The PDK used here is ASAP7 with modified .lib files: the timing, capacitance and power values were changed, while the .lef, .gds and wire RC files are unchanged. All results below are for the modified .lib, and differ from what the original PDK gives.

--- config.mk ---
export PLATFORM = asap7
export DESIGN_NAME = aes_mode_ctrl
export DESIGN_NICKNAME = d
export VERILOG_FILES = /design/src/rtl/aes_mode_ctrl.sv
export SDC_FILE = /design/constraint.sdc
export NUM_CORES = 2
export LEC_CHECK = 0
export ABC_AREA = 1
export BUFFER_PORTS_ARGS = -buffer_cell BUFx3_ASAP7_75t_R
export CAP_MARGIN = 20
export CORE_AREA = 1.5 1.5 36.7 36.9
export CORNER = TC
export CTS_BUF_LIST = BUFx8_ASAP7_75t_R
export CTS_CLUSTER_DIAMETER = 25
export DETAILED_ROUTE_END_ITERATION = 8
export DIE_AREA = 0 0 38.2 38.4
export HOLD_SLACK_MARGIN = 12.0
export PLACE_DENSITY_LB_ADDON = 0.12
export SETUP_SLACK_MARGIN = 30.0
export SYNTH_ARGS = -nofsm -noshare
export SYNTH_HDL_FRONTEND = slang
export SYNTH_SLANG_ARGS = --single-unit
export TC_NLDM_LIB_FILES = /design/modified/asap7sc7p5t_AO_RVT_TT_nldm_211120.lib /design/modified/asap7sc7p5t_INVBUF_RVT_TT_nldm_220122.lib /design/modified/asap7sc7p5t_OA_RVT_TT_nldm_211120.lib /design/modified/asap7sc7p5t_SIMPLE_RVT_TT_nldm_211120.lib /design/modified/asap7sc7p5t_SEQ_RVT_TT_nldm_220123.lib
--- constraint.sdc ---
# times in ps, capacitances in fF
create_clock -name clk -period 370 [get_ports clk]
set_input_delay 74 -clock clk [delete_from_list [all_inputs] [get_ports clk]]
set_output_delay 74 -clock clk [all_outputs]
set_load 5 [all_outputs]
--- src/rtl/aes_mode_ctrl.sv ---
// aes_mode_ctrl: ECB/CBC/CTR block-chaining controller wrapped around a single
// aes_top core. One block is in flight at a time: accept, start core, wait for
// done, present result, then accept the next block.
module aes_mode_ctrl #(
  parameter int CTR_WIDTH = 32,
  parameter int BLK_CNT_W = 16
) (
  input  logic                 clk,
  input  logic                 rst,
  input  logic                 cfg_load,
  input  logic [1:0]           cfg_mode,
  input  logic                 cfg_encrypt,
  input  logic [127:0]         cfg_key,
  input  logic [127:0]         cfg_iv,
  input  logic                 in_valid,
  output logic                 in_ready,
  input  logic [127:0]         in_data,
  input  logic                 in_last,
  output logic                 out_valid,
  input  logic                 out_ready,
  output logic [127:0]         out_data,
  output logic                 out_last,
  output logic                 core_start,
  output logic                 core_encrypt,
  output logic [127:0]         core_data_in,
  output logic [127:0]         core_key_in,
  input  logic [127:0]         core_data_out,
  input  logic                 core_busy,
  input  logic                 core_done,
  output logic                 busy,
  output logic                 err,
  output logic [BLK_CNT_W-1:0] blk_count
);

  typedef enum logic [2:0] {S_IDLE, S_READY, S_START, S_WAIT, S_OUT} state_t;

  localparam logic [1:0] M_ECB = 2'b00;
  localparam logic [1:0] M_CBC = 2'b01;
  localparam logic [1:0] M_CTR = 2'b10;

  state_t       state;
  logic [127:0] key_q;
  logic [127:0] chain;     // CBC previous ciphertext / CTR counter block
  logic [127:0] blk_q;     // latched input block
  logic [1:0]   mode_q;
  logic         enc_q;
  logic         last_q;
  logic [127:0] ctr_next;

  // Handshake strobes are pure decodes of the state register.
  assign in_ready   = (state == S_READY);
  assign out_valid  = (state == S_OUT);
  assign busy       = (state != S_IDLE);
  // Start may only fire while the core is free; it is high for the single
  // cycle that also advances START -> WAIT.
  assign core_start = (state == S_START) && !core_busy;

  // Counter increment touches only the low CTR_WIDTH bits, wrapping in place.
  always_comb begin
    ctr_next                = chain;
    ctr_next[CTR_WIDTH-1:0] = chain[CTR_WIDTH-1:0] + CTR_WIDTH'(1);
  end

  // Session FSM: configuration, per-block core call and mode chaining.
  always_ff @(posedge clk) begin
    if (rst) begin
      state        <= S_IDLE;
      key_q        <= '0;
      chain        <= '0;
      blk_q        <= '0;
      mode_q       <= M_ECB;
      enc_q        <= 1'b0;
      last_q       <= 1'b0;
      out_data     <= '0;
      out_last     <= 1'b0;
      core_encrypt <= 1'b0;
      core_data_in <= '0;
      core_key_in  <= '0;
      err          <= 1'b0;
      blk_count    <= '0;
    end else begin
      // Reconfiguring mid-session is refused but flagged.
      if (cfg_load && state != S_IDLE) err <= 1'b1;
      case (state)
        S_IDLE: begin
          if (cfg_load) begin
            if (cfg_mode == 2'b11) begin
              err <= 1'b1;
            end else begin
              key_q     <= cfg_key;
              mode_q    <= cfg_mode;
              enc_q     <= cfg_encrypt;
              chain     <= cfg_iv;
              err       <= 1'b0;
              blk_count <= '0;
              state     <= S_READY;
            end
          end
        end
        S_READY: begin
          if (in_valid) begin
            blk_q       <= in_data;
            last_q      <= in_last;
            core_key_in <= key_q;
            // Core inputs are set up here so they are stable from START on.
            case (mode_q)
              M_CBC: begin
                core_data_in <= enc_q ? (in_data ^ chain) : in_data;
                core_encrypt <= enc_q;
              end
              M_CTR: begin
                core_data_in <= chain;
                core_encrypt <= 1'b1;
              end
              default: begin
                core_data_in <= in_data;
                core_encrypt <= enc_q;
              end
            endcase
            state <= S_START;
          end
        end
        S_START: begin
          if (!core_busy) state <= S_WAIT;
        end
        S_WAIT: begin
          if (core_done) begin
            out_last <= last_q;
            case (mode_q)
              M_CBC: begin
                if (enc_q) begin
                  out_data <= core_data_out;
                  chain    <= core_data_out;
                end else begin
                  out_data <= core_data_out ^ chain;
                  chain    <= blk_q;
                end
              end
              M_CTR: begin
                out_data <= blk_q ^ core_data_out;
                chain    <= ctr_next;
              end
              default: out_data <= core_data_out;
            endcase
            state <= S_OUT;
          end
        end
        S_OUT: begin
          if (out_ready) begin
            blk_count <= blk_count + BLK_CNT_W'(1);
            out_last  <= 1'b0;
            state     <= last_q ? S_IDLE : S_READY;
          end
        end
        default: state <= S_IDLE;
      endcase
    end
  end

endmodule

--- asap7_excerpts/config.mk ---
# Excerpt of asap7/config.mk
# The design's config.mk overrides what is set with ?=.
export DONT_USE_CELLS          = *x1p*_ASAP7* *xp*_ASAP7*
export DONT_USE_CELLS          += SDF* ICG*
export IO_PLACER_H             ?= M4
export IO_PLACER_V             ?= M5
export PLACE_DENSITY ?= 0.60
export MIN_ROUTING_LAYER       ?= M2
export MIN_CLK_ROUTING_LAYER   ?= M4
export MAX_ROUTING_LAYER       ?= M7
--- asap7_excerpts/tech.lef ---
# Excerpt of asap7/lef/asap7_tech_1x_201209.lef
LAYER M1
  TYPE ROUTING ;
  DIRECTION VERTICAL ;
  PITCH 0.036 ;
  WIDTH 0.018 ;
END M1
LAYER M2
  TYPE ROUTING ;
  DIRECTION HORIZONTAL ;
  WIDTH 0.018 ;
  PITCH 0.045 0.036 ;
END M2
LAYER M3
  TYPE ROUTING ;
  DIRECTION VERTICAL ;
  PITCH 0.036 ;
  WIDTH 0.018 ;
END M3
LAYER M4
  TYPE ROUTING ;
  DIRECTION HORIZONTAL ;
  PITCH 0.048 ;
  WIDTH 0.024 ;
END M4
LAYER M5
  TYPE ROUTING ;
  DIRECTION VERTICAL ;
  PITCH 0.048 ;
  WIDTH 0.024 ;
END M5
LAYER M6
  TYPE ROUTING ;
  DIRECTION HORIZONTAL ;
  PITCH 0.064 ;
  WIDTH 0.032 ;
END M6
LAYER M7
  TYPE ROUTING ;
  DIRECTION VERTICAL ;
  PITCH 0.064 ;
  WIDTH 0.032 ;
  TYPE ROUTING ;
  DIRECTION VERTICAL ;
END M7
# Excerpt of asap7/lef/asap7sc7p5t_28_R_1x_220121a.lef
SITE asap7sc7p5t
  CLASS CORE ;
  SIZE 0.054 BY 0.270 ;
END asap7sc7p5t
--- asap7_excerpts/setRC.tcl ---
# Excerpt of asap7/setRC.tcl
# kohm/um and fF/um, for estimates until the routed wires are extracted.
set_layer_rc -layer M2 -resistance 4.62311E-02 -capacitance 1.84542E-01
set_layer_rc -layer M3 -resistance 3.63251E-02 -capacitance 1.53955E-01
set_layer_rc -layer M4 -resistance 2.03083E-02 -capacitance 1.89434E-01
set_layer_rc -layer M5 -resistance 1.93005E-02 -capacitance 1.71593E-01
set_layer_rc -layer M6 -resistance 1.18619E-02 -capacitance 1.76146E-01
set_layer_rc -layer M7 -resistance 1.25311E-02 -capacitance 1.47030E-01
set_wire_rc -signal -resistance 3.23151E-02 -capacitance 1.73323E-01
set_wire_rc -clock -resistance 5.13971E-02 -capacitance 1.44549E-01
--- asap7_excerpts/modified/cells.lib ---
/* Modified .lib (not the original ASAP7 values) */
/* An excerpt, not the whole library; the values are the modified ones that the flow read. It holds,
   for a selection of cell families, the type with the most total area after synthesis. It also
   covers part of the worst setup path after layout. Some of that path's arcs have their delay
   table, with only the index points near the path's slews and loads. Of an arc's conditions, only
   those that set its delay on the path are kept. Further tables are examples, with their first few
   index points only. Units and nominal conditions, the same in each file, are given once.
   Everything else is left out. */
/* /design/modified/asap7sc7p5t_AO_RVT_TT_nldm_211120.lib (modified) */
library (asap7sc7p5t_AO_RVT_TT_nldm_211120) {
  delay_model : table_lookup;
  capacitive_load_unit (1,ff);
  leakage_power_unit : "1pW";
  time_unit : "1ps";
  voltage_unit : "1V";
  input_threshold_pct_fall : 50;
  input_threshold_pct_rise : 50;
  nom_voltage : 0.7;
  output_threshold_pct_fall : 50;
  output_threshold_pct_rise : 50;
  slew_lower_threshold_pct_fall : 10;
  slew_lower_threshold_pct_rise : 10;
  slew_upper_threshold_pct_fall : 90;
  slew_upper_threshold_pct_rise : 90;
  lu_table_template (delay_template_7x7_x1) {
    variable_1 : input_net_transition;
    variable_2 : total_output_net_capacitance;
  }
  cell (AO21x1_ASAP7_75t_R) {
    area : 0.08748;
    leakage_power () {
      value : 107.986;
    }
    pin (Y) {
      direction : output;
      function : "(A1 * A2) + (B)";
    }
    pin (A1) {
      direction : input;
      capacitance : 0.706152;
      rise_capacitance : 0.706152;
      fall_capacitance : 0.695298;
    }
    pin (A2) {
      direction : input;
      capacitance : 0.723925;
      rise_capacitance : 0.723925;
      fall_capacitance : 0.723405;
    }
    pin (B) {
      direction : input;
      capacitance : 0.724836;
      rise_capacitance : 0.716928;
      fall_capacitance : 0.724836;
    }
  }
  cell (AOI22x1_ASAP7_75t_R) {
    area : 0.1458;
    pin (Y) {
      direction : output;
      function : "(!A1 * !B1) + (!A1 * !B2) + (!A2 * !B1) + (!A2 * !B2)";
      timing () {
        related_pin : "B1";
        timing_sense : negative_unate;
        timing_type : combinational;
        when : "(!A1 * A2 * B2)";
        cell_rise (delay_template_7x7_x1) {
          index_1 ("10, 20");
          index_2 ("0.72, 1.44");
          values ( \
            "13.8256, 16.6389", \
            "16.4463, 19.3282" \
          );
        }
      }
    }
    pin (A1) {
      direction : input;
      capacitance : 1.36049;
      rise_capacitance : 1.36049;
      fall_capacitance : 1.33819;
    }
    pin (A2) {
      direction : input;
      capacitance : 1.53095;
      rise_capacitance : 1.53087;
      fall_capacitance : 1.53095;
    }
    pin (B1) {
      direction : input;
      capacitance : 1.24137;
      rise_capacitance : 1.24137;
      fall_capacitance : 1.24017;
    }
    pin (B2) {
      direction : input;
      capacitance : 1.42411;
      rise_capacitance : 1.40632;
      fall_capacitance : 1.42411;
    }
  }
}
/* /design/modified/asap7sc7p5t_INVBUF_RVT_TT_nldm_220122.lib (modified) */
library (asap7sc7p5t_INVBUF_RVT_TT_nldm_211120) {
  lu_table_template (delay_template_7x7_x1) {
    variable_1 : input_net_transition;
    variable_2 : total_output_net_capacitance;
  }
  cell (BUFx2_ASAP7_75t_R) {
    area : 0.0729;
    leakage_power () {
      value : 128.24;
    }
    pin (Y) {
      direction : output;
      function : "A";
    }
    pin (A) {
      direction : input;
      capacitance : 0.507565;
      rise_capacitance : 0.507565;
      fall_capacitance : 0.507518;
    }
  }
  cell (BUFx3_ASAP7_75t_R) {
    area : 0.08748;
    pin (Y) {
      direction : output;
      function : "A";
      timing () {
        related_pin : "A";
        timing_sense : positive_unate;
        timing_type : combinational;
        cell_rise (delay_template_7x7_x1) {
          index_1 ("20, 40");
          index_2 ("1.44, 2.88");
          values ( \
            "16.7274, 18.6719", \
            "21.0142, 23.0166" \
          );
        }
      }
    }
    pin (A) {
      direction : input;
      capacitance : 0.59811;
      rise_capacitance : 0.59811;
      fall_capacitance : 0.598088;
    }
  }
  cell (BUFx6f_ASAP7_75t_R) {
    area : 0.1458;
    pin (Y) {
      direction : output;
      function : "A";
      timing () {
        related_pin : "A";
        timing_sense : positive_unate;
        timing_type : combinational;
        cell_fall (delay_template_7x7_x1) {
          index_1 ("20, 40, 80, 160");
          index_2 ("23.04, 46.08");
          values ( \
            "27.8408, 38.3414", \
            "33.0144, 43.5012", \
            "40.2704, 50.8268", \
            "50.3042, 60.9221" \
          );
        }
      }
    }
    pin (A) {
      direction : input;
      capacitance : 1.14273;
      rise_capacitance : 1.14161;
      fall_capacitance : 1.14273;
    }
  }
  cell (INVx1_ASAP7_75t_R) {
    area : 0.04374;
    leakage_power () {
      value : 34.788;
    }
    pin (Y) {
      direction : output;
      function : "!A";
    }
    pin (A) {
      direction : input;
      capacitance : 0.725316;
      rise_capacitance : 0.725316;
      fall_capacitance : 0.724987;
    }
  }
  cell (INVx3_ASAP7_75t_R) {
    area : 0.0729;
    pin (Y) {
      direction : output;
      function : "!A";
      timing () {
        related_pin : "A";
        timing_sense : negative_unate;
        timing_type : combinational;
        cell_rise (delay_template_7x7_x1) {
          index_1 ("40, 80");
          index_2 ("1.44, 2.88, 5.76");
          values ( \
            "17.6407, 23.2322, 31.558", \
            "23.6837, 31.4116, 42.8535" \
          );
        }
      }
    }
    pin (A) {
      direction : input;
      capacitance : 2.06723;
      rise_capacitance : 2.06592;
      fall_capacitance : 2.06723;
    }
  }
}
/* /design/modified/asap7sc7p5t_OA_RVT_TT_nldm_211120.lib (modified) */
library (asap7sc7p5t_OA_RVT_TT_nldm_211120) {
  lu_table_template (delay_template_7x7_x1) {
    variable_1 : input_net_transition;
    variable_2 : total_output_net_capacitance;
  }
  power_lut_template (power_template_7x7_x1) {
    variable_1 : input_transition_time;
    variable_2 : total_output_net_capacitance;
  }
  cell (OA21x2_ASAP7_75t_R) {
    area : 0.10206;
    leakage_power () {
      value : 124.475;
    }
    pin (Y) {
      direction : output;
      function : "(A1 * B) + (A2 * B)";
      timing () {
        related_pin : "A1";
        timing_sense : positive_unate;
        timing_type : combinational;
        cell_fall (delay_template_7x7_x1) {
          index_1 ("20, 40, 80");
          index_2 ("1.44, 2.88");
          values ( \
            "35.9325, 40.447", \
            "41.9104, 46.4563", \
            "50.8301, 55.6656" \
          );
        }
      }
      internal_power () {
        related_pin : "B";
        when : "(!A1 * A2)";
        rise_power (power_template_7x7_x1) {
          index_1 ("5, 10");
          index_2 ("1.44, 2.88, 5.76");
          values ( \
            "0.0995466, 0.104357, 0.109238", \
            "0.0974243, 0.10209, 0.107095" \
          );
        }
      }
    }
    pin (A1) {
      direction : input;
      capacitance : 0.726636;
      rise_capacitance : 0.71676;
      fall_capacitance : 0.726636;
    }
    pin (A2) {
      direction : input;
      capacitance : 0.766207;
      rise_capacitance : 0.76494;
      fall_capacitance : 0.766207;
    }
    pin (B) {
      direction : input;
      capacitance : 0.750177;
      rise_capacitance : 0.750177;
      fall_capacitance : 0.740295;
    }
  }
}
/* /design/modified/asap7sc7p5t_SIMPLE_RVT_TT_nldm_211120.lib (modified) */
library (asap7sc7p5t_SIMPLE_RVT_TT_nldm_211120) {
  lu_table_template (delay_template_7x7_x1) {
    variable_1 : input_net_transition;
    variable_2 : total_output_net_capacitance;
  }
  power_lut_template (power_template_7x7_x1) {
    variable_1 : input_transition_time;
    variable_2 : total_output_net_capacitance;
  }
  cell (AND2x2_ASAP7_75t_R) {
    area : 0.08748;
    leakage_power () {
      value : 91.3695;
    }
    pin (Y) {
      direction : output;
      function : "(A * B)";
      timing () {
        related_pin : "A";
        timing_sense : positive_unate;
        timing_type : combinational;
        cell_rise (delay_template_7x7_x1) {
          index_1 ("5, 10, 20");
          index_2 ("1.44, 2.88");
          values ( \
            "17.4632, 20.6834", \
            "18.5518, 21.7623", \
            "20.6265, 23.8314" \
          );
        }
      }
    }
    pin (A) {
      direction : input;
      capacitance : 0.594491;
      rise_capacitance : 0.594491;
      fall_capacitance : 0.578227;
    }
    pin (B) {
      direction : input;
      capacitance : 0.647376;
      rise_capacitance : 0.647011;
      fall_capacitance : 0.647376;
    }
  }
  cell (NAND2x1_ASAP7_75t_R) {
    area : 0.08748;
    leakage_power () {
      value : 87.5861;
    }
    pin (Y) {
      direction : output;
      function : "(!A) + (!B)";
      timing () {
        related_pin : "A";
        timing_sense : negative_unate;
        timing_type : combinational;
        cell_rise (delay_template_7x7_x1) {
          index_1 ("5, 10, 20");
          index_2 ("0.72, 1.44");
          values ( \
            "11.4148, 14.6754", \
            "13.3018, 16.6694", \
            "17.3258, 20.63" \
          );
        }
      }
    }
    pin (A) {
      direction : input;
      capacitance : 0.940674;
      rise_capacitance : 0.940674;
      fall_capacitance : 0.906272;
    }
    pin (B) {
      direction : input;
      capacitance : 0.940814;
      rise_capacitance : 0.939401;
      fall_capacitance : 0.940814;
    }
  }
  cell (NOR2x1_ASAP7_75t_R) {
    area : 0.08748;
    leakage_power () {
      value : 60.7265;
    }
    pin (Y) {
      direction : output;
      function : "(!A * !B)";
      timing () {
        related_pin : "B";
        timing_sense : negative_unate;
        timing_type : combinational;
        cell_fall (delay_template_7x7_x1) {
          index_1 ("5, 10, 20, 40, 80, 160");
          index_2 ("0.72, 1.44, 2.88, 5.76");
          values ( \
            "6.84246, 9.13919, 13.5294, 22.1507", \
            "8.33602, 10.6184, 15.1292, 23.7164", \
            "10.7475, 13.6474, 18.2776, 26.9551", \
            "14.056, 18.0084, 24.108, 33.4823", \
            "18.5733, 23.8837, 32.296, 44.8064", \
            "24.8172, 32.0633, 43.5084, 60.8033" \
          );
        }
      }
      internal_power () {
        related_pin : "B";
        rise_power (power_template_7x7_x1) {
          index_1 ("5, 10, 20");
          index_2 ("0.72, 1.44, 2.88");
          values ( \
            "0.155095, 0.158135, 0.160319", \
            "0.150178, 0.154855, 0.156152", \
            "0.146802, 0.149294, 0.152063" \
          );
        }
      }
    }
    pin (A) {
      direction : input;
      capacitance : 1.23167;
      rise_capacitance : 1.1854;
      fall_capacitance : 1.23167;
    }
    pin (B) {
      direction : input;
      capacitance : 1.25113;
      rise_capacitance : 1.25113;
      fall_capacitance : 1.24809;
    }
  }
  cell (OR3x1_ASAP7_75t_R) {
    area : 0.08748;
    leakage_power () {
      value : 91.8714;
    }
    pin (Y) {
      direction : output;
      function : "(A) + (B) + (C)";
      timing () {
        related_pin : "A";
        timing_sense : positive_unate;
        timing_type : combinational;
        cell_rise (delay_template_7x7_x1) {
          index_1 ("5, 10");
          index_2 ("0.72, 1.44, 2.88");
          values ( \
            "18.3605, 22.5837, 30.6094", \
            "20.673, 24.8882, 32.9265" \
          );
        }
      }
    }
    pin (A) {
      direction : input;
      capacitance : 0.66249;
      rise_capacitance : 0.66249;
      fall_capacitance : 0.660141;
    }
    pin (B) {
      direction : input;
      capacitance : 0.619429;
      rise_capacitance : 0.606752;
      fall_capacitance : 0.619429;
    }
    pin (C) {
      direction : input;
      capacitance : 0.61975;
      rise_capacitance : 0.60589;
      fall_capacitance : 0.61975;
    }
  }
  cell (XOR2x2_ASAP7_75t_R) {
    area : 0.16038;
    leakage_power () {
      value : 112.469;
    }
    pin (Y) {
      direction : output;
      function : "(A * !B) + (!A * B)";
      timing () {
        related_pin : "A";
        timing_sense : positive_unate;
        timing_type : combinational;
        when : "!B";
        cell_rise (delay_template_7x7_x1) {
          index_1 ("5, 10, 20");
          index_2 ("1.44, 2.88");
          values ( \
            "20.8296, 24.3622", \
            "21.9204, 25.4506", \
            "23.9429, 27.4567" \
          );
        }
      }
    }
    pin (A) {
      direction : input;
      capacitance : 0.893212;
      rise_capacitance : 0.813973;
      fall_capacitance : 0.893212;
    }
    pin (B) {
      direction : input;
      capacitance : 0.94287;
      rise_capacitance : 0.94287;
      fall_capacitance : 0.935407;
    }
  }
}
/* /design/modified/asap7sc7p5t_SEQ_RVT_TT_nldm_220123.lib (modified) */
library (asap7sc7p5t_SEQ_RVT_TT_nldm_220123) {
  lu_table_template (delay_template_7x7) {
    variable_1 : input_net_transition;
    variable_2 : total_output_net_capacitance;
  }
  power_lut_template (passive_power_template_7x1) {
    variable_1 : input_transition_time;
  }
  cell (DFFHQNx1_ASAP7_75t_R) {
    area : 0.2916;
    leakage_power () {
      value : 128.653;
    }
    pin (QN) {
      direction : output;
      function : "IQN";
      timing () {
        related_pin : "CLK";
        timing_sense : non_unate;
        timing_type : rising_edge;
        cell_fall (delay_template_7x7) {
          index_1 ("10, 20");
          index_2 ("2.88, 5.76");
          values ( \
            "68.5719, 82.6141", \
            "72.2684, 86.314" \
          );
        }
      }
    }
    pin (CLK) {
      direction : input;
      capacitance : 0.498473;
      rise_capacitance : 0.49819;
      fall_capacitance : 0.498473;
      internal_power () {
        when : "(!D * !QN)";
        fall_power (passive_power_template_7x1) {
          index_1 ("5, 10, 20");
          values ( \
            "0.378732, 0.376467, 0.372574" \
          );
        }
      }
    }
    pin (D) {
      direction : input;
      capacitance : 0.586763;
      rise_capacitance : 0.586763;
      fall_capacitance : 0.583491;
    }
    ff (IQN,IQNN) {
      clocked_on : "CLK";
      next_state : "!D";
    }
  }
}
The following results are with the modified .lib, not the original.
# The excerpt's cells in the synthesized netlist

Cells by type:

| library cell     | number | area of all instances (µm²) |
|---|---|---|
| DFFHQNx1         | 794    | 231.530 |
| OA21x2           | 758    | 77.361 |
| NOR2x1           | 689    | 60.274 |
| AO21x1           | 450    | 39.366 |
| BUFx2            | 448    | 32.659 |
| NAND2x1          | 333    | 29.131 |
| INVx1            | 603    | 26.375 |
| AOI22x1          | 169    | 24.640 |
| XOR2x2           | 125    | 20.048 |
| AND2x2           | 101    | 8.835 |
| BUFx3            | 30     | 2.624 |
| OR3x1            | 4      | 0.350 |
| BUFx6f           | 2      | 0.292 |
| INVx3            | 4      | 0.292 |
| other types (25) | 878    | 109.160 |
| total            | 5,388  | 662.938 |

# Slew, load and delay along the final worst setup path

With extracted wires. A load is pins plus wire; the timer also models wire resistance, so a delay can differ from the table's value at that load.

Path kind: register to register
Launch clock arrival: 83.2 ps

Arcs:

| library cell | arc       | transitions  | input wire delay (ps) | input transition (ps) | output load (fF) | cell delay (ps) |
|---|---|---|---|---|---|---|
| DFFHQNx1     | CLK -> QN | rise -> fall | 0.0                   | 13.0                  | 3.30             | 71.6 |
| INVx3        | A -> Y    | fall -> rise | 0.2                   | 43.3                  | 2.69             | 23.0 |
| BUFx3        | A -> Y    | rise -> rise | 0.1                   | 26.1                  | 2.00             | 18.7 |
| NOR2x1       | B -> Y    | rise -> fall | 0.2                   | 8.9                   | 5.52             | 22.2 |
| BUFx6f       | A -> Y    | fall -> fall | 0.5                   | 41.2                  | 45.24            | 27.2 |
| AO22x1       | A1 -> Y   | fall -> fall | 49.0                  | 154.7                 | 1.83             | 56.4 |
| OA21x2       | A1 -> Y   | fall -> fall | 0.1                   | 21.4                  | 1.29             | 35.8 |
| AOI22x1      | B1 -> Y   | fall -> rise | 0.1                   | 13.9                  | 1.33             | 17.2 |
| NOR2x1       | B -> Y    | rise -> fall | 0.1                   | 54.9                  | 0.68             | 15.5 |

Arrival time: 421.4 ps
Data required time: 439.3 ps
Path slack: 17.9 ps

The following results are with the modified .lib, not the original.
==> impl_metrics.py <==
metrics = {
    "drt": {
        "route.m3.wl_um": 8850,
        "routed.top_layer": "M6",
        "viasPerCell": 8.06,
        "avgRoutedWirePerCell_um": 3.05,
        "ant_nets": 0,
        "routed_wirelength_um": 20400,
        "drc_errors": 0,
        "drt-initial-drc-count": 1142,
        "wirelength_m2_um": 7010,
        "wl_m4_um": 3210,
        "route.vias.total": 53800,
        "first_pass_iters": 5,
    },
    "die": {
        "coreArea_sq_um": 1230,
        "die_w_um": 38.2,
        "num_rows": 130,
        "start_util": 0.537,
        "die-height_um": 38.4,
        "io_pins": 930,
        "die_area_sq_um": 1470,
    },
    "clock_network": {
        "cts_tree": "built",
        "path_clk_slew_ps": 13,
        "cts_sinks": 794,
        "clock_path_buffers": 3,
        "cts-root-buf": "BUFx8",
        "cts_buffers": 102,
        "clock_latency_ps": 83,
        "htreeDepth": 3,
    },
    "final_layout": {
        "final_cells": 6676,
        "n_antenna_cell": 0,
        "area.growth.synth_to_final_pct": 17.7,
        "fillCellCount": 6772,
        "nNetsFinal": 6796,
        "multiInputGateArea_sq_um": 368,
        "drive_gt1_frac": 0.407,
        "regArea_sq_um": 232,
        "postLayoutCoreUtil": 0.632,
    },
    "grt": {
        "track_usage": 0.159,
        "grt_first_pass_wirelength_um": 29200,
        "grt.overflow.total": 0,
        "first_global_vias": 47200,
        "grt_start_max_net_pins": 82,
    },
    "yosys": {
        "ys_warn_count": 1,
        "yosysSeqAreaShare": 0.349,
        "syn_area_per_cell_sq_um": 0.123,
        "netlist_area_sq_um": 663,
        "syn-num-nets": 5911,
        "yosysUniqueCellTypes": 39,
        "syn_inst": 5388,
        "synth.ff_latch_count": 794,
    },
    "sta": {
        "rsz0062_at_grt": "yes",
        "worst_pin_slew_ps": 262,
        "finalHoldViolCount": 0,
        "finClkSkew_ps": 8.77,
        "setup_violations": 0,
        "setup_tns_ps": 0,
        "timing.final.crit_share": 0.952,
        "period_needed_ps": 352,
        "fmax_ghz": 2.84,
        "slew_violations": 0,
        "maxSlewHeadroom": 0.180,
    },
    "pwr": {
        "p_comb_frac": 0.490,
        "p_leak_nw": 583,
        "pwr-share-clk": 0.209,
        "power_density_nw_per_um2": 12700,
        "p_sw_frac": 0.486,
        "power_frac_seq": 0.302,
        "p_switching_mw": 4.80,
        "ir_drop_uv": 5660,
        "p_int_mw": 5.09,
    },
    "placed_design": {
        "gp_congestion": 0.609,
        "dp_hpwl_um": 14600,
        "io_buffers": 929,
        "dp.cells": 6356,
    },
    "worst_setup_path": {
        "worstPathMaxFanout": 51,
        "crit_arrival_ps": 421,
        "critPathLaunchType": "flop",
        "worstSetupPathType": "flop to flop",
        "cp.required_ps": 439,
        "cp-end-kind": "flop",
    },
    "min_path": {
        "holdCritPathClass": "primary input to flop",
    },
    "run_status": {
        "outcome": "completed",
    },
    "flow_run": {
        "cap_violations": 0,
    },
}
[flip-flops by register name, summed over array words and instances (netlist names)]
register / flops
blk_count: 16
blk_q: 128
core_data_in: 128
last_q: 1
chain: 128
out_data: 128
mode_q: 2
key_q: 128
state: 3
core_key_in: 128
err: 1
core_encrypt: 1
enc_q: 1
out_last: 1
[cell usage in the layout (no fill, tap or decap), types with 6 or more instances in the layout]
master	netlist	routed
NOR2x1	689	689
BUFx4f	0	10
AO221x1	120	120
NAND2x2	5	6
XOR2x2	125	125
BUFx3	30	1045
DFFHQNx1	794	792
BUFx12f	2	8
AO21x1	450	449
OAI21x1	27	27
BUFx8	0	126
AO32x1	33	33
INVx1	603	636
OA21x2	758	758
AOI22x1	169	169
AOI21x1	299	299
AO22x1	126	112
AND3x1	52	51
NAND2x1	333	332
INVx2	5	15
OA211x2	135	135
BUFx2	448	111
NAND3x1	47	47
AND2x2	101	101
AO22x2	0	14
BUFx6f	2	84
[power groups by stage]
stage	combinational [mW]	clock [mW]	sequential, mW
after global placement	4.69	0	3.02
final	4.84	2.07	2.98
after floorplan	3.83	0	2.89
after global routing	5.03	2.16	3.02
after detailed placement	4.71	0	3.03
after CTS	4.75	2.07	2.98
[final timing paths]
path                    from              end  slack, ps  cells past startpoint
min               in_data[9]         blk_q[9]         21                      2
min reg2reg  core_key_in[68]  core_key_in[68]         61                      1
max reg2reg        mode_q[0]     out_data[95]         18                      8
max                mode_q[0]     out_data[95]         18                      8
[cells in the mapped netlist]
library cell    n  area [sq um]
DFFHQNx1      794           232
OA21x2        758          77.4
NOR2x1        689          60.3
INVx1         603          26.4
AO21x1        450          39.4
BUFx2         448          32.7
NAND2x1       333          29.1
AOI21x1       299          34.9
AOI22x1       169          24.6
OA211x2       135          15.7
AO22x1        126          16.5
XOR2x2        125          20.0
AO221x1       120          17.5
AND2x2        101          8.84
AND3x1         52          4.55
NAND3x1        47          7.54
AO32x1         33          3.85
BUFx3          30          2.62
OAI21x1        27          3.15
INVx2           5         0.292
NAND2x2         5         0.729
XNOR2x2         5         0.802
INVx3           4         0.292
OR3x1           4         0.350
AND4x1          3         0.306
BUFx5           3         0.350
OR2x2           3         0.262
AO31x2          2         0.467
AOI211x1        2         0.350
BUFx12f         2         0.525
BUFx4           2         0.204
BUFx6f          2         0.292
AND2x4          1         0.146
AND3x4          1         0.204
INVx4           1        0.0875
INVx5           1         0.102
NAND3x2         1         0.292
NOR3x1          1         0.160
OAI22x1         1         0.146
[metrics by stage]
stage | hold slack [ps] | instance area [sq um] | worst slack [ps] | power [mW]
6_report | 20.8 | 780 | 17.9 | 9.89
5_1_grt | 12.6 | 780 | 16.9 | 10.2
4_1_cts | 12.0 | 776 | 30.3 | 9.80
3_5_place_dp | 61.2 | 741 | 14.1 | 7.73
3_3_place_gp | 60.8 | 741 | 18.8 | 7.71
2_1_floorplan | 59.7 | 663 | 47.2 | 6.72
[final cells by class]
cell class              count  area share
multi-input cells        3493       0.472
flip-flops and latches    794       0.297
well taps                 326      0.0122
clock buffers             125      0.0280
repair buffers           1266       0.149
inverters                 614      0.0355
clock inverters            56     0.00606
repair inverters            2    0.000299
[cell families after synthesis]
group	count (synthesis)	synth area share
compound gates	2122	0.353
xor+xnor	130	0.0314
buf+inv	1101	0.0962
flops	794	0.349
simple gates	1241	0.170
[critical path, cell delays in order (launching register included)]
cell	delay, ps
DFFHQNx1	72
INVx3	23
BUFx3	19
NOR2x1	22
BUFx6f	27
AO22x1	56
OA21x2	36
AOI22x1	17
NOR2x1	15
[timing repair]
action / 4_1_cts / 5_1_grt
cloned: 0 / 2
pin swaps: 1 / 25
setup buffers: 3 / 23
hold buffers: 111 / 0
gates resized for setup: 6 / 64
setup endpoints to repair: 195 / 497
hold endpoints to repair: 111 / 0
[metal layers]
metal,up-vias,global-route usage
M1,19900,-
M2,29100,0.354
M3,4068,0.292
M4,763,0.0783
M5,4,0.0604
M6,0,0
M7,-,0
(Power assumes the default switching activity.)
